The PDK used here is IHP SG13G2 with a modified .lib file: the timing, capacitance and power values were changed, while the .lef, .gds and wire RC files are unchanged. All results below are for the modified .lib, and differ from what the original PDK gives.

==> config.mk <==
export PLATFORM = ihp-sg13g2
export DESIGN_NAME = mips_fetch
export DESIGN_NICKNAME = d
export VERILOG_FILES = /design/src/rtl/mips_fetch.sv
export SDC_FILE = /design/constraint.sdc
export NUM_CORES = 1
export LEC_CHECK = 0
export BUFFER_PORTS_ARGS = -buffer_cell sg13g2_buf_2
export CAP_MARGIN = 20
export CORE_UTILIZATION = 55
export DETAILED_ROUTE_END_ITERATION = 6
export LIB_FILES = /design/modified/sg13g2_stdcell_typ_1p20V_25C.lib
export PLACE_DENSITY = 0.88
export SYNTH_ARGS = -nofsm -noshare
export SYNTH_HDL_FRONTEND = slang
export SYNTH_SLANG_ARGS = --single-unit
export TNS_END_PERCENT = 100
==> constraint.sdc <==
create_clock -name clock -period 2.7 [get_ports clock]
set_input_delay 0.135 -clock clock [delete_from_list [all_inputs] [get_ports clock]]
set_output_delay 0.135 -clock clock [all_outputs]
set_load 0.005 [all_outputs]
==> src/rtl/mips_fetch.sv <==
// -----------------------------------------------------------------------------
// mips_fetch
//
// Instruction-fetch stage feeding mips_decode. Holds the PC, issues word
// requests to instruction memory over a valid/ready handshake, buffers the
// in-order responses in a DEPTH-entry FIFO and presents {inst, inst_pc} to
// the decode stage over a second valid/ready handshake. Redirect targets are
// computed from the decoder's control_type encoding.
//
// Parameters
//   DEPTH     FIFO entries; also the cap on outstanding + stale + occupancy
//   RESET_PC  PC value after reset
//
// Ports
//   clock, reset        clock; asynchronous active-high reset
//   imem_req_valid/ready, imem_addr     request channel to instruction memory
//   imem_resp_valid/data                in-order response channel
//   inst_valid/ready, inst, inst_pc     FIFO head towards decode
//   redirect_type/base/imm/jidx/reg     single-cycle redirect from decode
//                                       (00 none, 01 branch, 10 jump, 11 jr)
//   fetch_except                        misaligned redirect target flag
//
// Optional feature
//   FETCH_ALIGN_CHECK_EN  when defined, a misaligned redirect target raises
//                         fetch_except and halts fetching until an aligned
//                         redirect arrives. When undefined the target's low
//                         two bits are forced to zero and fetch_except is 0.
// -----------------------------------------------------------------------------
module mips_fetch #(
    parameter int          DEPTH    = 2,
    parameter logic [31:0] RESET_PC = 32'h0040_0000
) (
    input  logic        clock,
    input  logic        reset,
    output logic        imem_req_valid,
    input  logic        imem_req_ready,
    output logic [31:0] imem_addr,
    input  logic        imem_resp_valid,
    input  logic [31:0] imem_resp_data,
    output logic        inst_valid,
    input  logic        inst_ready,
    output logic [31:0] inst,
    output logic [31:0] inst_pc,
    input  logic [1:0]  redirect_type,
    input  logic [31:0] redirect_base,
    input  logic [15:0] redirect_imm,
    input  logic [25:0] redirect_jidx,
    input  logic [31:0] redirect_reg,
    output logic        fetch_except
);

    localparam int             CW      = $clog2(DEPTH + 1);
    localparam int             PW      = (DEPTH > 1) ? $clog2(DEPTH) : 1;
    localparam logic [CW+1:0]  L_DEPTH = (CW + 2)'(DEPTH);
    localparam logic [PW-1:0]  L_LAST  = PW'(DEPTH - 1);

    // Architectural state
    logic [31:0]   r_pc;          // address of the next request
    logic [31:0]   r_resp_pc;     // PC belonging to the next live response
    logic [CW-1:0] r_outstanding; // live requests awaiting a response
    logic [CW-1:0] r_stale;       // requests whose responses must be dropped
    logic [CW-1:0] r_count;       // FIFO occupancy
    logic [PW-1:0] r_rd_ptr;
    logic [PW-1:0] r_wr_ptr;

    // FIFO storage (no reset; outputs are masked while empty)
    logic [31:0]   r_mem_inst [DEPTH];
    logic [31:0]   r_mem_pc   [DEPTH];

    logic [CW+1:0] w_inflight;
    logic          w_halted;
    logic          w_req_valid;
    logic          w_req_fire;
    logic          w_redirect;
    logic          w_live_resp;
    logic          w_resp_stale;
    logic          w_push;
    logic          w_pop;
    logic          w_inst_valid;
    logic [31:0]   w_target_raw;
    logic [31:0]   w_target;

`ifdef FETCH_ALIGN_CHECK_EN
    logic          r_halted;
    logic          r_except;
    logic          w_misaligned;

    assign w_target     = w_target_raw;
    assign w_misaligned = (w_target_raw[1:0] != 2'b00);
    assign w_halted     = r_halted;
    assign fetch_except = r_except;
`else
    assign w_target     = w_target_raw & 32'hFFFF_FFFC;
    assign w_halted     = 1'b0;
    assign fetch_except = 1'b0;
`endif

    function automatic logic [PW-1:0] ptr_inc(input logic [PW-1:0] p);
        return (p == L_LAST) ? '0 : p + PW'(1);
    endfunction

    // Redirect target, decoded from the decoder's control_type
    always_comb begin
        w_target_raw = redirect_reg;
        case (redirect_type)
            2'b01:   w_target_raw = redirect_base + {{14{redirect_imm[15]}}, redirect_imm, 2'b00};
            2'b10:   w_target_raw = {redirect_base[31:28], redirect_jidx, 2'b00};
            default: w_target_raw = redirect_reg;
        endcase
    end

    // Credit: every accepted request needs a FIFO slot reserved until its
    // response has been either dropped or popped, so the sum is bounded.
    assign w_inflight   = (CW + 2)'(r_outstanding) + (CW + 2)'(r_stale) + (CW + 2)'(r_count);
    assign w_req_valid  = ~reset & ~w_halted & (w_inflight < L_DEPTH);
    assign w_req_fire   = w_req_valid & imem_req_ready;
    assign w_redirect   = (redirect_type != 2'b00);
    assign w_resp_stale = imem_resp_valid & (r_stale != '0);
    assign w_live_resp  = imem_resp_valid & (r_stale == '0);
    // A live response arriving together with a redirect belongs to the old
    // path and is never written.
    assign w_push       = w_live_resp & ~w_redirect;
    assign w_inst_valid = (r_count != '0);
    assign w_pop        = w_inst_valid & inst_ready;

    assign imem_req_valid = w_req_valid;
    assign imem_addr      = r_pc & 32'hFFFF_FFFC;
    assign inst_valid     = w_inst_valid;
    assign inst           = w_inst_valid ? r_mem_inst[r_rd_ptr] : 32'h0;
    assign inst_pc        = w_inst_valid ? r_mem_pc[r_rd_ptr]   : 32'h0;

    always_ff @(posedge clock or posedge reset) begin
        if (reset) begin
            r_pc          <= RESET_PC;
            r_resp_pc     <= RESET_PC;
            r_outstanding <= '0;
            r_stale       <= '0;
            r_count       <= '0;
            r_rd_ptr      <= '0;
            r_wr_ptr      <= '0;
`ifdef FETCH_ALIGN_CHECK_EN
            r_halted      <= 1'b0;
            r_except      <= 1'b0;
`endif
        end else if (w_redirect) begin
            r_pc          <= w_target;
            r_resp_pc     <= w_target;
            // Everything still in flight after this cycle belongs to the old
            // path: previous stale + live outstanding + this cycle's request,
            // minus whichever response (stale or live) arrives right now.
            r_stale       <= r_stale + r_outstanding + CW'(w_req_fire) - CW'(imem_resp_valid);
            r_outstanding <= '0;
            r_count       <= '0;
            r_rd_ptr      <= '0;
            r_wr_ptr      <= '0;
`ifdef FETCH_ALIGN_CHECK_EN
            r_halted      <= w_misaligned;
            r_except      <= w_misaligned;
`endif
        end else begin
            if (w_req_fire) begin
                r_pc <= r_pc + 32'd4;
            end
            r_outstanding <= r_outstanding + CW'(w_req_fire) - CW'(w_live_resp);
            if (w_resp_stale) begin
                r_stale <= r_stale - CW'(1);
            end
            if (w_push) begin
                r_resp_pc <= r_resp_pc + 32'd4;
                r_wr_ptr  <= ptr_inc(r_wr_ptr);
            end
            if (w_pop) begin
                r_rd_ptr <= ptr_inc(r_rd_ptr);
            end
            r_count <= r_count + CW'(w_push) - CW'(w_pop);
        end
    end

    always_ff @(posedge clock) begin
        if (w_push) begin
            r_mem_inst[r_wr_ptr] <= imem_resp_data;
            r_mem_pc[r_wr_ptr]   <= r_resp_pc;
        end
    end

endmodule
==> ihp-sg13g2_excerpts/config.mk <==
# From ihp-sg13g2/config.mk (excerpt)
# The design's config.mk overrides what is set with ?=.
export DONT_USE_CELLS += \
sg13g2_lgcp_1 \
sg13g2_sighold \
sg13g2_slgcp_1 \
sg13g2_dfrbp_2
export IO_PLACER_V ?= Metal2
export IO_PLACER_H ?= Metal3
export CORE_MARGIN ?= 17.5
export PLACE_DENSITY ?= 0.65
export MIN_ROUTING_LAYER    ?= Metal2
export MAX_ROUTING_LAYER    ?= Metal5
==> ihp-sg13g2_excerpts/tech.lef <==
# From ihp-sg13g2/lef/sg13g2_tech.lef (excerpt)
LAYER Metal2
  TYPE ROUTING ;
  DIRECTION VERTICAL ;
  PITCH 0.48 ;
  WIDTH 0.20 ;
END Metal2
LAYER Metal3
  TYPE ROUTING ;
  DIRECTION HORIZONTAL ;
  PITCH 0.42 ;
  WIDTH 0.20 ;
END Metal3
LAYER Metal4
  TYPE ROUTING ;
  DIRECTION VERTICAL ;
  PITCH 0.48 ;
  WIDTH 0.20 ;
END Metal4
LAYER Metal5
  TYPE ROUTING ;
  DIRECTION HORIZONTAL ;
  PITCH 0.42 ;
  WIDTH 0.20 ;
END Metal5
# From ihp-sg13g2/lef/sg13g2_stdcell.lef (excerpt)
SITE CoreSite
  CLASS CORE ;
  SIZE 0.48 BY 3.78 ;
END CoreSite
==> ihp-sg13g2_excerpts/setRC.tcl <==
# From ihp-sg13g2/setRC.tcl (excerpt)
# Resistance in kohm and capacitance in pF, per um of wire. Final timing uses extracted values instead.
set_layer_rc -layer Metal2 -resistance 2.53519E-03 -capacitance 1.69121E-04
set_layer_rc -layer Metal3 -resistance 1.54329E-03 -capacitance 1.82832E-04
set_layer_rc -layer Metal4 -resistance 6.31424E-04 -capacitance 1.66454E-04
set_layer_rc -layer Metal5 -resistance 6.84051E-04 -capacitance 8.57431E-05
set_wire_rc -signal -resistance 2.07259E-03 -capacitance 1.73072E-04
set_wire_rc -clock -resistance 2.48603E-03 -capacitance 1.44812E-04
==> ihp-sg13g2_excerpts/modified/cells.lib <==
/* Modified .lib (not the original IHP SG13G2 values) */
/* An excerpt, not the whole library; the values are the modified ones that the flow read. Cells:
   for some kinds of gate, the type with the most instances after synthesis (run 1). It also covers
   part of the worst setup path after layout (run 1). Delay tables are given for some arcs of that
   path, cut to the rows and columns near its slews and loads. Where several tables fit an arc's
   edges, the slowest sets its delay; tables that set no delay on this path are left out. The other
   tables are samples, cut to their first index points. Other cells, attributes and tables are
   omitted. */
/* /design/modified/sg13g2_stdcell_typ_1p20V_25C.lib (modified) */
library (sg13g2_stdcell_typ_1p20V_25C) {
  delay_model : table_lookup;
  capacitive_load_unit (1,pf);
  leakage_power_unit : "1pW";
  time_unit : "1ns";
  voltage_unit : "1V";
  input_threshold_pct_fall : 50;
  input_threshold_pct_rise : 50;
  nom_voltage : 1.2;
  output_threshold_pct_fall : 50;
  output_threshold_pct_rise : 50;
  slew_lower_threshold_pct_fall : 20;
  slew_lower_threshold_pct_rise : 20;
  slew_upper_threshold_pct_fall : 80;
  slew_upper_threshold_pct_rise : 80;
  power_lut_template (POWER_7x7ds1) {
    variable_1 : input_transition_time;
    variable_2 : total_output_net_capacitance;
  }
  lu_table_template (TIMING_DELAY_7x7ds1) {
    variable_1 : input_net_transition;
    variable_2 : total_output_net_capacitance;
  }
  power_lut_template (passive_POWER_7x1ds1) {
    variable_1 : input_transition_time;
  }
  cell (sg13g2_a21oi_1) {
    area : 9.072;
    cell_leakage_power : 250.705;
    pin (Y) {
      direction : "output";
      function : "!((A1*A2)+B1)";
      timing () {
        related_pin : "A2";
        timing_sense : negative_unate;
        timing_type : combinational;
        cell_fall (TIMING_DELAY_7x7ds1) {
          index_1 ("0.0186, 0.0966");
          index_2 ("0.001, 0.0234");
          values ( \
            "0.0485363, 0.15345", \
            "0.080503, 0.194897" \
          );
        }
      }
    }
    pin (A1) {
      direction : "input";
      capacitance : 0.00195905;
    }
    pin (A2) {
      direction : "input";
      capacitance : 0.00198217;
    }
    pin (B1) {
      direction : "input";
      capacitance : 0.00187089;
    }
  }
  cell (sg13g2_and2_1) {
    area : 9.072;
    cell_leakage_power : 319.255;
    pin (X) {
      direction : "output";
      function : "(A*B)";
      timing () {
        related_pin : "B";
        timing_sense : positive_unate;
        timing_type : combinational;
        cell_rise (TIMING_DELAY_7x7ds1) {
          index_1 ("0.0186, 0.0966, 0.174");
          index_2 ("0.001, 0.0234");
          values ( \
            "0.08362, 0.164854", \
            "0.120103, 0.202269", \
            "0.144975, 0.228554" \
          );
        }
      }
    }
    pin (A) {
      direction : "input";
      capacitance : 0.00180522;
    }
    pin (B) {
      direction : "input";
      capacitance : 0.00180065;
    }
  }
  cell (sg13g2_buf_1) {
    area : 7.2576;
    cell_leakage_power : 175.404;
    pin (X) {
      direction : "output";
      function : "A";
      timing () {
        related_pin : "A";
        timing_sense : positive_unate;
        timing_type : combinational;
        cell_rise (TIMING_DELAY_7x7ds1) {
          index_1 ("0.0186, 0.0966, 0.174");
          index_2 ("0.001, 0.0234, 0.039");
          values ( \
            "0.0422458, 0.0980178, 0.135057", \
            "0.0705282, 0.126844, 0.163944", \
            "0.0882198, 0.145162, 0.182192" \
          );
        }
      }
    }
    pin (A) {
      direction : "input";
      capacitance : 0.00201442;
    }
  }
  cell (sg13g2_dfrbpq_1) {
    area : 48.9888;
    cell_leakage_power : 561.568;
    pin (Q) {
      direction : "output";
      function : "IQ";
      timing () {
        related_pin : "CLK";
        timing_sense : non_unate;
        timing_type : rising_edge;
        cell_rise (TIMING_DELAY_7x7ds1) {
          index_1 ("0.0186, 0.0966");
          index_2 ("0.0234, 0.039");
          values ( \
            "0.270298, 0.323144", \
            "0.316836, 0.369823" \
          );
        }
      }
    }
    pin (CLK) {
      direction : "input";
      capacitance : 0.00268659;
      internal_power () {
        rise_power (passive_POWER_7x1ds1) {
          index_1 ("0.0186, 0.0966");
          values ( \
            "0.0164597, 0.0158841" \
          );
        }
      }
    }
    pin (D) {
      direction : "input";
      capacitance : 0.00137703;
    }
    pin (RESET_B) {
      direction : "input";
      capacitance : 0.00493406;
    }
    ff (IQ,IQN) {
      clear : "RESET_B'";
      clocked_on : "CLK";
      next_state : "D";
    }
  }
  cell (sg13g2_inv_1) {
    area : 5.4432;
    cell_leakage_power : 90.0946;
    pin (Y) {
      direction : "output";
      function : "!(A)";
      timing () {
        related_pin : "A";
        timing_sense : negative_unate;
        timing_type : combinational;
        cell_rise (TIMING_DELAY_7x7ds1) {
          index_1 ("0.0186, 0.0966, 0.174");
          index_2 ("0.001, 0.0234");
          values ( \
            "0.0152179, 0.0628237", \
            "0.0294767, 0.0942605", \
            "0.0365999, 0.119162" \
          );
        }
      }
    }
    pin (A) {
      direction : "input";
      capacitance : 0.00206456;
    }
  }
  cell (sg13g2_mux2_1) {
    area : 18.144;
    cell_leakage_power : 507.458;
    pin (X) {
      direction : "output";
      function : "(!S*A0)+(S*A1)";
      timing () {
        related_pin : "A0";
        timing_sense : positive_unate;
        timing_type : combinational;
        cell_rise (TIMING_DELAY_7x7ds1) {
          index_1 ("0.0186, 0.0966");
          index_2 ("0.001, 0.0234");
          values ( \
            "0.0668757, 0.126655", \
            "0.0969375, 0.156998" \
          );
        }
      }
      internal_power () {
        related_pin : "S";
        rise_power (POWER_7x7ds1) {
          index_1 ("0.0186, 0.0966, 0.174");
          index_2 ("0.001, 0.0234, 0.039");
          values ( \
            "0.0117998, 0.0122946, 0.0123303", \
            "0.0116811, 0.0121507, 0.0122267", \
            "0.0116405, 0.0120181, 0.0120982" \
          );
        }
      }
    }
    pin (A0) {
      direction : "input";
      capacitance : 0.00236347;
    }
    pin (A1) {
      direction : "input";
      capacitance : 0.00245192;
    }
    pin (S) {
      direction : "input";
      capacitance : 0.00429276;
    }
  }
  cell (sg13g2_nand2_1) {
    area : 7.2576;
    cell_leakage_power : 151.117;
    pin (Y) {
      direction : "output";
      function : "!(A*B)";
      internal_power () {
        related_pin : "B";
        rise_power (POWER_7x7ds1) {
          index_1 ("0.0186, 0.0966");
          index_2 ("0.001, 0.0234, 0.039");
          values ( \
            "0.00316495, 0.00340433, 0.00336428", \
            "0.00291743, 0.00318346, 0.00319189" \
          );
        }
      }
    }
    pin (A) {
      direction : "input";
      capacitance : 0.00282821;
    }
    pin (B) {
      direction : "input";
      capacitance : 0.00291856;
    }
  }
  cell (sg13g2_nand4_1) {
    area : 10.8864;
    pin (Y) {
      direction : "output";
      function : "!(A*B*C*D)";
      timing () {
        related_pin : "C";
        timing_sense : negative_unate;
        timing_type : combinational;
        cell_fall (TIMING_DELAY_7x7ds1) {
          index_1 ("0.0966, 0.174");
          index_2 ("0.0234, 0.039");
          values ( \
            "0.183745, 0.262417", \
            "0.200429, 0.279544" \
          );
        }
      }
    }
    pin (A) {
      direction : "input";
      capacitance : 0.00281361;
    }
    pin (B) {
      direction : "input";
      capacitance : 0.00295013;
    }
    pin (C) {
      direction : "input";
      capacitance : 0.00296849;
    }
    pin (D) {
      direction : "input";
      capacitance : 0.00293935;
    }
  }
  cell (sg13g2_nor2_1) {
    area : 7.2576;
    cell_leakage_power : 99.5082;
    pin (Y) {
      direction : "output";
      function : "!(A+B)";
    }
    pin (A) {
      direction : "input";
      capacitance : 0.00258458;
    }
    pin (B) {
      direction : "input";
      capacitance : 0.0024812;
    }
  }
  cell (sg13g2_nor4_2) {
    area : 21.7728;
    pin (Y) {
      direction : "output";
      function : "!(A+B+C+D)";
      timing () {
        related_pin : "C";
        timing_sense : negative_unate;
        timing_type : combinational;
        cell_rise (TIMING_DELAY_7x7ds1) {
          index_1 ("0.0186, 0.0966");
          index_2 ("0.001, 0.0468");
          values ( \
            "0.0576384, 0.230899", \
            "0.072554, 0.247356" \
          );
        }
      }
    }
    pin (A) {
      direction : "input";
      capacitance : 0.00489505;
    }
    pin (B) {
      direction : "input";
      capacitance : 0.00485959;
    }
    pin (C) {
      direction : "input";
      capacitance : 0.00482125;
    }
    pin (D) {
      direction : "input";
      capacitance : 0.00470387;
    }
  }
  cell (sg13g2_o21ai_1) {
    area : 9.072;
    cell_leakage_power : 225.419;
    pin (Y) {
      direction : "output";
      function : "!((A1+A2)*B1)";
      timing () {
        related_pin : "B1";
        timing_sense : negative_unate;
        timing_type : combinational;
        when : "(!A1 * A2)";
        cell_rise (TIMING_DELAY_7x7ds1) {
          index_1 ("0.0186, 0.0966");
          index_2 ("0.001, 0.0234");
          values ( \
            "0.0319778, 0.126713", \
            "0.0609902, 0.179652" \
          );
        }
      }
    }
    pin (A1) {
      direction : "input";
      capacitance : 0.00300068;
    }
    pin (A2) {
      direction : "input";
      capacitance : 0.00297313;
    }
    pin (B1) {
      direction : "input";
      capacitance : 0.00285657;
    }
  }
  cell (sg13g2_or2_1) {
    area : 9.072;
    cell_leakage_power : 178.087;
    pin (X) {
      direction : "output";
      function : "(A+B)";
    }
    pin (A) {
      direction : "input";
      capacitance : 0.00244406;
    }
    pin (B) {
      direction : "input";
      capacitance : 0.00227415;
    }
  }
  cell (sg13g2_or4_1) {
    area : 14.5152;
    pin (X) {
      direction : "output";
      function : "(A+B+C+D)";
      timing () {
        related_pin : "B";
        timing_sense : positive_unate;
        timing_type : combinational;
        cell_fall (TIMING_DELAY_7x7ds1) {
          index_1 ("0.174, 0.3294");
          index_2 ("0.001, 0.0234, 0.039");
          values ( \
            "0.277742, 0.384736, 0.435552", \
            "0.315232, 0.425819, 0.477426" \
          );
        }
      }
    }
    pin (A) {
      direction : "input";
      capacitance : 0.00256197;
    }
    pin (B) {
      direction : "input";
      capacitance : 0.00247218;
    }
    pin (C) {
      direction : "input";
      capacitance : 0.00243975;
    }
    pin (D) {
      direction : "input";
      capacitance : 0.00235847;
    }
  }
  cell (sg13g2_tiehi) {
    area : 7.2576;
    cell_leakage_power : 70.26;
    pin (L_HI) {
      direction : "output";
      function : "1";
    }
  }
  cell (sg13g2_xnor2_1) {
    area : 14.5152;
    cell_leakage_power : 409.011;
    pin (Y) {
      direction : "output";
      function : "!(A^B)";
      timing () {
        related_pin : "A";
        timing_sense : non_unate;
        timing_type : combinational;
        cell_rise (TIMING_DELAY_7x7ds1) {
          index_1 ("0.0186, 0.0966, 0.174");
          index_2 ("0.001, 0.0234, 0.039");
          values ( \
            "0.041885, 0.14354, 0.212787", \
            "0.0630921, 0.168309, 0.237837", \
            "0.0762663, 0.189703, 0.259831" \
          );
        }
      }
    }
    pin (A) {
      direction : "input";
      capacitance : 0.00500339;
    }
    pin (B) {
      direction : "input";
      capacitance : 0.0045286;
    }
  }
}
Results with the modified .lib:
# == Word-level counts from Yosys, hierarchy flattened ==
# Memory sizes are Yosys's and may differ from the RTL's.
# Index checks and enable logic that the tools add are counted.
# word_totals
regBits,72
latchBits,0
ramBits,128
rom_bits,0
in_bits,145
output_inout_bits,99
elab_cells,62
mem_count,2
# mem_list
memory,depth,width,read_ports,rd_ports_with_merged_regs,wr,line_no,text
r_mem_inst,2,32,1,0,1,67,logic [31:0] r_mem_inst [DEPTH];
r_mem_pc,2,32,1,0,1,68,logic [31:0] r_mem_pc [DEPTH];
# op_classes
n_addsub,15
multipliers,0
div,0
magnitude_cmp,1
n_eq_ne,2
n_shift,0
n_mux,19
bitwise,8
reduce_logical,8
# ops
operator,count
$mux W32,6
$add A32 B3 Y32 const B,2
$pmux W32 S2,1
$add A32 B32 Y32,1
$reduce_bool A2 Y1,7
$mux W1,8
$mux W2,4
$add A2 B1 Y2,3
$and A1 B1 Y1,6
$sub A2 B1 Y2,3
$add A3 B2 Y4,1
$lt A4 B2 Y1 const B,1
$add A2 B2 Y3,1
$add A1 B1 Y1 const B,2
$add A2 B2 Y2,1
$eq A2 B1 Y1 const B,1
$eq A2 B2 Y1 const B,1
$logic_not A2 Y1,1
$not A1 Y1,2
$sub A2 B1 Y2 const B,1

# == Depth between registers and ports, before layout ==
# Gate-level depths: netlist (run 1).
# depth
ltp_word,8
depth_mapped,14
depth_no_buf,10

# == Worst setup path after synthesis (run 1) ==
# No wires, ideal clock.
# synth_timing
kind,flip-flop to flip-flop
startpoint,reg r_resp_pc[3]
endpoint,reg r_resp_pc[28]
setup_ns,0.155
t_arrival_ns,1.518
required_time_ns,2.545
slack_ns,1.027
stages_incl_launch_ff,14
n_path_buf,3
cell_sequence,dfrbpq_1 buf_2 and3_1 buf_1 nand4_1 buf_1 or4_1 nor4_2 and2_1 and2_1 and2_1 a21oi_1 o21ai_1 a22oi_1
# synth_between
elab_chain_len,3
# synth_lines
element,line_no,text
start: declaration,59,logic [31:0] r_resp_pc;
start signal: assignment,147,r_resp_pc <= w_target;
start signal: assignment,169,r_resp_pc <= r_resp_pc + 32'd4;
$add A32 B3 Y32,169,
$mux W32,168,if (w_push) begin
$mux W32,145,end else if (w_redirect) begin
# Every way passes these cells. The select of a mux whose other input is x is not followed.
# A chain may end at the register's enable or synchronous reset.

# == Worst setup path in the final report (run 1) ==
# layout_timing
startpoint,reg r_resp_pc[2]
endpoint,reg r_resp_pc[28]
# The elaborated chain is that of the path after synthesis.

# == Cells and area after synthesis (run 1), for the excerpt's cell types ==
# synth_cells_by_type
cell,count,area_um2
dfrbpq_1,192,9405.8
nand2_1,168,1219.3
buf_1,133,965.3
a21oi_1,131,1188.4
mux2_1,123,2231.7
o21ai_1,113,1025.1
nor2_1,90,653.2
inv_1,60,326.6
xnor2_1,35,508.0
and2_1,32,290.3
nand4_1,16,174.2
or2_1,10,90.7
nor4_2,2,43.5
or4_1,2,29.0
tiehi,1,7.3
types not in the excerpt (19),328,3549.3
total,1436,21707.8

# == Cell delays on the worst setup path of the routed design (run 1) ==
# Loads are pin plus wire capacitance. Wire resistance can move a delay away from a plain table lookup.
# layout_path_start
kind,flip-flop to flip-flop
launch_clk_at_ns,0.2866
# layout_path_arcs
cell,pins,edges,wire_delay_in_ns,input_transition_ns,fanout,load_cap_pF,arc_delay_ns,t_out_ns
dfrbpq_1,CLK -> Q,rise -> rise,0.0000,0.0208,7,0.0344,0.3086,0.5952
and3_1,A -> X,rise -> rise,0.0003,0.1764,5,0.0229,0.2609,0.8564
nand4_1,C -> Y,rise -> fall,0.0002,0.1272,8,0.0369,0.2580,1.1146
or4_1,B -> X,fall -> fall,0.0013,0.2716,2,0.0137,0.3632,1.4790
nor4_2,C -> Y,fall -> rise,0.0002,0.0956,3,0.0155,0.1276,1.6069
and2_1,B -> X,rise -> rise,0.0003,0.1180,3,0.0097,0.1590,1.7661
and2_1,B -> X,rise -> rise,0.0001,0.0618,2,0.0068,0.1251,1.8913
and2_1,B -> X,rise -> rise,0.0000,0.0512,2,0.0088,0.1274,2.0187
a21oi_1,A2 -> Y,rise -> fall,0.0000,0.0627,1,0.0059,0.0907,2.1094
o21ai_1,B1 -> Y,fall -> rise,0.0001,0.0756,1,0.0037,0.0668,2.1762
a22oi_1,B1 -> Y,rise -> fall,0.0000,0.0940,1,0.0030,0.0814,2.2577
# layout_path_end
t_arrival_ns,2.2577
required_time_ns,2.8349
slack_ns,0.5772

Results with the modified .lib:
==> results.md, run 1 <==
- Status: complete, but fails checks
- Violated checks: fanout limit
- Crit Path Category: reg -> reg
- Pwr Density: 444.1 nW/µm²
- Yosys warns: 1
- Filler cells: 1819
- CTS tree: done
- Tot GR Track Use: 11.73%
- Layout Nets: 1965
- Vias per cell: 6.327
- Ports: 244
- DRT Wirelength: 50630 µm
- Static leakage: 1316 nW
- Metal4 wire length: 2852 µm
- CP Capture Type: register
- CTS Buf Count: 49
- Slew @ Worst Pin: 0.5323 ns
- Inserted Diodes: 0
- Layout Utilization: 66.94%
- Hold Path End: r_mem_inst[1][20]
- Average size of a mapped cell: 15.12 µm²
- Max Cap Viol: 0
- First-pass GRT wire length: 75740 µm
- Most common cell after layout, fill and taps aside: buf_2
- Area grow syn2layout: 20.16%
- Metal2 wire length: 24270 µm
- RSZ-0062 raised after global routing: no
- CP Max Fanout: 8
- DR iter-0 viols: 768
- Max-fanout violation count: 1
- Root buffer cell: buf_8
- Worst VDD drop: 8744 µV
- Top_reg_cell synth: dfrbpq_1
- Slowest CP cell: or4_1
- Starting Density: 55.71%
- # Taps: 0
- Crit path launch type: register
- Reg-to-reg startpoint: r_resp_pc[2]
- R2R Setup Slk: 0.58 ns
- Vias: 11500
- Sequential fraction of the synthesis area: 43.33%
- Residual DRC: 0
- TNS Setup: 0 ns
- CP required: 2.83 ns
- Critical Path Max Stage Delay: 0.36 ns
- Antenna viol nets, final: 0
- Worst skew pair latency: 0.29 ns
- Area of the die: 54600 µm²
- FF-to-FF End: r_resp_pc[28]
- Fin crit share: 78.62%
- Clk_skew: 0.005810 ns
- Synth Cell Area: 21710 µm²
- Most frequent cells in the layout: 234 x buf_2, 192 x dfrbpq_1, 168 x nand2_1
- Hold/Removal Path Class: in -> reg
- Post-Syn Instances: 1436
- Final Max Slew Viols: 0
- Hold Path Origin: imem_resp_data[20]
- Die X: 233.7 µm
- Largest net degree at the start of global routing: 17
- Dpl ws: 0.3794 ns
- Final worst path period need: 2.123 ns
- Hold depth: 2
- Ratio of cells with drive above 1 in the final layout: 15.95%
- Reg clk slew, reported paths: 0.02 ns
- Worst-path cell chain: and3_1, nand4_1, or4_1, nor4_2, and2_1, and2_1, and2_1, a21oi_1, o21ai_1, a22oi_1
- Worst R2R Path Depth: 10
- Slew margin rel.: 78.77%
- Post-DP HPWL: 39710 µm
- Total core area: 38970 µm²
- Critical path data arrival time: 2.26 ns
- Top cell family by delay on the critical path: simple AND/OR/NAND/NOR gates
- H-tree levels: 5
- Vias in the first global route: 11160
- Final setup viols: 0
- CTS Sinks: 192
- DRT Pass-1 Iters: 5
- Initial antenna violation count: 0
- Post-synthesis register bit count: 192
- Finished Cell Area: 26090 µm²
- Height of the die: 233.7 µm
- Final Wtd Congestion: 0.6322
- Rows: 52
- Bufs and invs on worst path: 0
- Placed inst area: 24480 µm²
- GR Overflow Total: 0
- Synth unique cells: 34
- Setup ws final: 0.5772 ns
- Max Clk Rate: 471.1 MHz
- IO Port Bufs: 234
- Metal3 WL: 23440 µm
- Most frequent CP cell: and2_1
- Max clock buf depth: 3
- Final hold viol count: 0
- Drt wl/cell: 27.85 µm
- Post_cts resized: 0
==> flip-flops by register name, indices dropped and copies added, names as in the netlist <==
register	flops
r_count	2
r_wr_ptr	1
r_mem_inst	64
r_mem_pc	60
r_outstanding	2
r_stale	2
r_resp_pc	30
r_rd_ptr	1
r_pc	30
==> logic make-up after synthesis <==
family                 share of synthesized area [%]
AO/OA/AOI/OAI                                  16.17
XOR/XNOR                                       3.276
buffers and inverters                          6.294
flip-flops                                     43.33
multiplexers                                   10.28
other                                        0.06687
AND/OR/NAND/NOR                                20.59
==> worst register-to-register path, stage delays in order, from the launching register on <==
cell and delay, ns:
dfrbpq_1 0.31, and3_1 0.26, nand4_1 0.26, or4_1 0.36
nor4_2 0.13, and2_1 0.16, and2_1 0.13, and2_1 0.13
a21oi_1 0.09, o21ai_1 0.07, a22oi_1 0.08
==> final cells by class <==
cell class	count	area (µm²)	share of cell area, %
inverter	60	326.6	1.252
sequential	192	9406	36.06
multi-input combinational	1042	10920	41.87
clock buffer	49	1504	5.766
tie	129	936.2	3.589
timing repair buffer	346	2990	11.46
==> per-stage QoR <==
stage / power, mW / hold slack, ns / instances
final: 11.59 / 0.02492 / 1818
after global routing: 11.92 / -0.003650 / 1818
after CTS: 11.56 / 0.001520 / 1815
after detailed placement: 9.045 / 0.3106 / 1763
after global placement: 8.944 / 0.3089 / 1763
after floorplan: 8.557 / 0.2392 / 1563
==> per-layer routing <==
layer	share of wire [%]	vias up	GRT usage [%]
Metal4	5.6	14	0.5188
Metal1	-	5729	-
Metal2	48	5252	28.19
Metal3	46	508	19.14
Metal5	0.13	-	0
==> cell usage after synthesis (2+ instances only) <==
master    count  area (µm²)
and2_1       32       290.3
a21o_1       29       368.3
a21oi_2       3       43.55
and4_1        5       72.58
xor2_1       14       203.2
a221oi_1     30       435.5
nand2_1     168        1219
buf_4         2       29.03
nor2b_1      14       127.0
nand4_1      16       174.2
buf_2         5       45.36
nand3b_1      9       114.3
or2_1        10       90.72
and3_1       11       139.7
o21ai_1     113        1025
or4_1         2       29.03
mux2_1      123        2232
xnor2_1      35       508.0
nor2_1       90       653.2
nor4_2        2       43.55
a22oi_1      40       433.9
nand2b_1     72       653.2
nand3_1      35       317.5
buf_1       133       965.3
inv_1        60       326.6
nor4_1       12       130.6
a21oi_1     131        1188
nor3_1       43       390.1
dfrbpq_1    192        9406
==> worst max-delay path by stage <==
stage | startpoint | cells after the start | endpoint
after floorplan | r_resp_pc[3] | 13 | r_resp_pc[28]
after global placement | redirect_base[3] | 12 | r_resp_pc[27]
after detailed placement | redirect_base[3] | 11 | r_resp_pc[22]
after CTS | r_resp_pc[2] | 10 | r_resp_pc[30]
after global routing | r_resp_pc[2] | 10 | r_resp_pc[30]
final | r_resp_pc[2] | 10 | r_resp_pc[28]
==> what timing repair did <==
| item | 4_1_cts | 5_1_grt |
|---|---|---|
| setup buffers | 0 | 0 |
| endpoints found under the hold margin | 3 | 5 |
| hold buffers | 3 | 3 |
==> where the power goes <==
part | switching [mW] | internal (mW) | total, mW
combinational | 0.658 | 0.869 | 1.53
clock | 0.832 | 1.68 | 2.52
sequential | 0.315 | 7.23 | 7.54
Note: power is estimated with default switching activity, not from simulation.
==> run 2, diff against run 1 <==
CORE_UTILIZATION = 52   (was 55)
PLACE_DENSITY = 0.87   (was 0.88)
clock period = 1.8 ns   (was 2.7 ns; I/O delays follow)
Results with the modified .lib:
==> run 2 against run 1 <==
Compared with the run above:
- the run still ends with fanout limit unresolved
- critical path type unchanged
- largest cell class unchanged
- worst hold slack improved by 0.0063 ns
- clock-buffer cell count stayed put
- combinational power rose by 59%
- highest routed layer unchanged
==> results.md, run 2 (synthesis gave the netlist of run 1 again) <==
- Status: complete, but fails checks
- Violated checks: fanout limit
- Final hold viol count: 0
- Switching portion of total power: 15.86%
- Vias: 11940
- Vias in the first global route: 11990
- Pwr Density: 647.6 nW/µm²
- CTS Buf Count: 49
- Fin crit share: 94.98%
- Max-fanout violation count: 1
- Largest register FFs: 64
- Worst skew pair latency: 0.30 ns
- Layout Nets: 2054
- Gate power share: 13.9%
- First-pass GRT wire length: 81090 µm
- Top Registers: r_mem_inst x64, r_mem_pc x60
- Clock group share of total power: 21.6%
- Starting Density: 53.12%
- Reg-to-reg startpoint: r_resp_pc[7]
- CTS tree: done
- Max clock buf depth: 3
- Max Cap Viol: 0
- Hold_ws: 0.03126 ns
- Slew @ Worst Pin: 0.2954 ns
- Largest Register: r_mem_inst
- Drt wl/cell: 27.99 µm
- Worst R2R Path Depth: 11
- Slew margin rel.: 88.22%
- Largest net degree at the start of global routing: 17
- Tot GR Track Use: 11.97%
- CTS Sinks: 192
- CP required: 1.93 ns
- Finished Cell Area: 27050 µm²
- Height of the die: 239.3 µm
- H-tree levels: 5
- Max Clk Rate: 584.9 MHz
- DR iter-0 viols: 772
- GR Overflow Total: 0
- DRT Wirelength: 53390 µm
- Switching power: 2.778 mW
- Root buffer cell: buf_8
- Crit. Startpoint: r_resp_pc[7]
- Hold/Removal Path Class: in -> reg
- Area grow syn2layout: 24.59%
- Ports: 244
- Crit path launch type: register
- Final Max Slew Viols: 0
- Reg clk slew, reported paths: 0.02 ns
- Static leakage: 1405 nW
- Final setup viols: 0
- Antenna viol nets, final: 0
- CP Max Fanout: 3
- Residual DRC: 0
- DRT Pass-1 Iters: 5
- Rows: 53
- Inserted Diodes: 0
- Area of the die: 57280 µm²
- Critical path data arrival time: 1.84 ns
- Most frequent cells in the layout: 246 x buf_2, 190 x dfrbpq_1, 168 x nand2_1
- Placed inst area: 24900 µm²
- Final Wtd Congestion: 0.5997
- Initial antenna violation count: 0
- CP Capture Type: register
- Total core area: 40870 µm²
- Most common cell after layout, fill and taps aside: buf_2
- Worst VDD drop: 25310 µV
- Crit Path Category: reg -> reg
- Vias per cell: 6.263
- Die X: 239.3 µm
- Hold depth: 4
- Clk_skew: 0.01230 ns
- # Taps: 0
- Sequential Power Share: 64.4%
- Power Total: 17.52 mW
- Hold Path Origin: imem_resp_valid
- Internal power: 14.74 mW
- Post-DP HPWL: 40460 µm
- Ratio of cells with drive above 1 in the final layout: 16.26%
- Final worst path period need: 1.710 ns
- IO Port Bufs: 234
run 2: cell types whose count changed in the layout (fill, tap and decap cells not counted), sizes merged:
cell         before  now
buf             389  450
dlygate4sd3       6   34
run 2: critical path, cell delays in order (launching register included):
cell and delay (ns):
dfrbpq_1 0.21, and3_2 0.20, nand4_1 0.14, or4_1 0.26, nor4_2 0.09, and2_1 0.15, and2_1 0.13, and2_1 0.14
buf_1 0.08, nor2_1 0.03, nor2_1 0.04, a221oi_1 0.08
run 2: final cells by class:
type                       count  area [µm²]
multi-input combinational   1042       10960
clock buffer                  49        1504
sequential                   192        9409
fill                        1945       13820
inverter                      60       326.6
tie                          129       936.2
timing repair buffer         435        3912
run 2: power by group through the flow:
stage | Sequential, mW | Clock, mW | Combinational [mW]
after floorplan | 11.1 | 0 | 1.69
after global routing | 11.4 | 3.99 | 2.66
after CTS | 11.3 | 3.78 | 2.38
final | 11.3 | 3.79 | 2.44
after detailed placement | 11.3 | 0 | 2.29
after global placement | 11.3 | 0 | 2.21
run 2: metrics by stage:
step	setup TNS, ns	cells	utilization, %	worst slack (ns)
after floorplan	0	1563	-	0.1269
after global placement	0	1818	60.94	0.02224
after detailed placement	-0.1083	1818	60.94	-0.03218
after CTS	0	1901	65.98	0.03389
after global routing	-0.07827	1907	66.18	-0.04001
final	0	1907	66.18	0.09038
run 2: worst paths after layout:
check	endpoint	slack, ns
setup / recovery	r_resp_pc[27]	0.09
hold / removal	r_stale[0]	0.03
setup reg to reg	r_resp_pc[27]	0.09
hold reg to reg	r_mem_pc[1][12]	0.32
max in group asynchronous	r_resp_pc[4]	1.15
min in group asynchronous	r_resp_pc[29]	0.12
run 2: per-layer routing:
| metal | track usage [%] | routed length (µm) |
|---|---|---|
| Metal5 | 0 | 25 |
| Metal3 | 19.40 | 24350 |
| Metal4 | 0.7848 | 3038 |
| Metal2 | 28.74 | 25970 |
run 2: what timing repair did:
| action | CTS | global route |
|---|---|---|
| gates resized for setup | 0 | 8 |
| hold endpoints to repair | 67 | 0 |
| setup buffers | 0 | 6 |
| setup endpoints to repair | 0 | 8 |
| hold buffers | 34 | 0 |
==> run 3, diff against run 2 <==
ABC_AREA = 1   (was default)
CORE_UTILIZATION = 51   (was 52)
PLACE_DENSITY = 0.86   (was 0.87)
REMOVE_ABC_BUFFERS = 1   (was default)
Results with the modified .lib:
==> run 3 against run 2 <==
Compared with the run above:
- the run ends with fanout limit, setup timing unresolved
- worst setup slack lost 0.16 ns
- maximum frequency fell by 8.7%
- design area down 1.3%
- die area fell by 1.9%
- register-to-register slack got worse by 0.16 ns
- sequential share of layout area grew 0.46 points
- clock-buffer cell count is the same
- highest routed layer is now Metal4
==> results.md, run 3 <==
- Post-synthesis register bit count: 192
- Slew @ Worst Pin: 0.2515 ns
- Yosys warns: 1
- Vias per cell: 5.599
- Dpl ws: 0.01419 ns
- Most common cell after layout, fill and taps aside: nor2_1
- Most frequent cells in the layout: 297 x nor2_1, 239 x buf_2, 221 x nand2_1
- Antenna viol nets, final: 0
- Synth cell count leaders: 297 x nor2_1, 221 x nand2_1, 195 x inv_1, 192 x dfrbpq_1, 184 x nor3_1
- Finished Cell Area: 26700 µm²
- Largest register FFs: 64
- Slew margin rel.: 89.97%
- Critical path data arrival time: 2.02 ns
- Drt wl/cell: 22.28 µm
- CTS Sinks: 192
- DRT Wirelength: 48070 µm
- Vias in the first global route: 11690
- Post-DP HPWL: 37170 µm
- Reg-to-reg startpoint: r_resp_pc[2]
- GR Overflow Total: 0
- Post-Syn Instances: 1609
- Setup ws final: -0.07202 ns
- Max clock buf depth: 3
- Synth top area cells: dfrbpq_1 45%, nor2_1 10%, nor3_1 8.0%
- Inserted Diodes: 0
- Crit Path Category: reg -> reg
- Fin crit share: 104.0%
- Status: complete, but fails checks
- H-tree levels: 5
- CTS Buf Count: 49
- # Taps: 0
- Ratio of cells with drive above 1 in the final layout: 16.64%
- Crit path launch type: register
- Hold/Removal Path Class: in -> reg
- Sequential Area: 9411 µm²
- Initial antenna violation count: 0
- Residual DRC: 0
- Hold Path End: r_mem_inst[1][30]
- CP required: 1.94 ns
- Starting Density: 51.57%
- Largest Register: r_mem_inst
- Synth unique cells: 29
- DRT Pass-1 Iters: 4
- Final setup viols: 2
- R2R Setup Slk: -0.07 ns
- CTS tree: done
- Final worst path period need: 1.872 ns
- Clk_skew: 0.004589 ns
- CP Max Fanout: 3
- Pwr Density: 650.8 nW/µm²
- Total core area: 40390 µm²
- Largest net degree at the start of global routing: 17
- Cell taking the most area after synthesis: dfrbpq_1
- Final hold viol count: 0
- Ports: 244
- Height of the die: 237.1 µm
- First-pass GRT wire length: 73120 µm
- Max Cap Viol: 0
- Post-synth top area share: 45.16%
- Hold Path Origin: imem_resp_data[30]
- Violated checks: fanout limit, setup timing
- DR iter-0 viols: 822
- Average size of a mapped cell: 12.94 µm²
- Filler cells: 2006
- Worst VDD drop: 19690 µV
- Sequential fraction of the synthesis area: 45.16%
- Placed inst area: 24230 µm²
- IO Port Bufs: 234
- Final Wtd Congestion: 0.6127
- Area of the die: 56210 µm²
- Tot GR Track Use: 10.79%
- Worst skew pair latency: 0.29 ns
- Top_reg_cell synth: dfrbpq_1
- Area grow syn2layout: 28.20%
- Layout Utilization: 66.11%
- Max-fanout violation count: 1
- Hold depth: 3
- Max Clk Rate: 534.2 MHz
- Multi-input gate area: 9691 µm²
- Rows: 53
- Worst R2R Path Depth: 26
- Root buffer cell: buf_8
- FF-to-FF End: r_resp_pc[3]
- Static leakage: 1328 nW
- Layout Nets: 2305
- Vias: 12080
- Reg clk slew, reported paths: 0.02 ns
- Top Registers: r_mem_inst x64, r_mem_pc x60
- Final Max Slew Viols: 0
- RSZ-0062 raised after global routing: yes
- Most numerous cell in the Yosys netlist: nor2_1
- Die X: 237.1 µm
- CP Capture Type: register
- TNS Setup: -0.09869 ns
- Synth Cell Area: 20830 µm²
==> run 3: what timing repair did <==
action | 4_1_cts | 5_1_grt
pin swaps | 0 | 19
hold endpoints to repair | 53 | 1
setup endpoints to repair | 1 | 8
hold buffers | 29 | 1
gates resized for setup | 1 | 8
setup buffers | 0 | 61
==> run 3: stage by stage <==
step / power [mW] / hold slack [ns] / std cells
floorplan: 12.74 / 0.2212 / 1646
global placement: 13.36 / 0.2787 / 2018
detailed placement: 13.53 / 0.2836 / 2018
CTS: 17.33 / 0.0002731 / 2096
global route: 17.97 / 0.009083 / 2158
finish: 17.38 / 0.02882 / 2158
==> run 3: cell type report <==
type	count	share of cell area, %
inverter	198	4.064
timing repair buffer	463	15.26
tie	129	3.506
clock buffer	49	5.633
multi-input combinational	1127	36.29
sequential	192	35.25
==> run 3: logic make-up (layout without fill, tap and decap cells) <==
kind of cell    count (synthesis)  after routing  share of synthesized area (%)
buf+inv                       288            710                          8.355
other cells                     2            129                        0.06969
compound gates                259            259                          11.94
xor+xnor                       22             22                          1.533
flops                         192            192                          45.16
simple gates                  846            846                          32.94
==> run 3: worst max-delay path by stage <==
stage | slack, ns | startpoint | to
after detailed placement | 0.01 | r_pc[3] | r_pc[31]
after floorplan | -0.87 | redirect_type[0] | r_mem_inst[0][0]
after CTS | 0.02 | r_pc[3] | r_pc[31]
after global routing | -0.23 | r_resp_pc[2] | r_resp_pc[3]
final | -0.07 | r_resp_pc[2] | r_resp_pc[3]
after global placement | 0.12 | r_pc[3] | r_pc[31]
==> run 3: where the power goes <==
part	internal [mW]	total, mW	switching, mW
sequential	10.9	11.4	0.431
clock	2.52	3.75	1.22
combinational	1.09	2.27	1.18
total	14.5	17.4	2.84
==> run 3: critical path, cell delays in order, from the launching register on <==
cell	delay, ns
dfrbpq_1	0.23
nand2_2	0.06
buf_1	0.06
buf_1	0.06
buf_1	0.07
buf_1	0.06
buf_1	0.06
buf_1	0.05
buf_1	0.05
buf_1	0.05
buf_1	0.05
buf_1	0.06
buf_1	0.05
buf_1	0.05
buf_1	0.05
buf_1	0.06
buf_1	0.05
buf_1	0.05
buf_1	0.06
buf_1	0.06
buf_1	0.05
buf_1	0.06
buf_1	0.05
buf_1	0.05
inv_2	0.02
a21oi_2	0.05
a21o_1	0.14
==> run 3: metal layers <==
layer,wire length [µm],track usage [%],vias to the layer above
Metal1,-,-,6290
Metal2,24510,26.43,5434
Metal3,21450,17.45,358
Metal4,2109,0.1394,0
Metal5,0,0,-
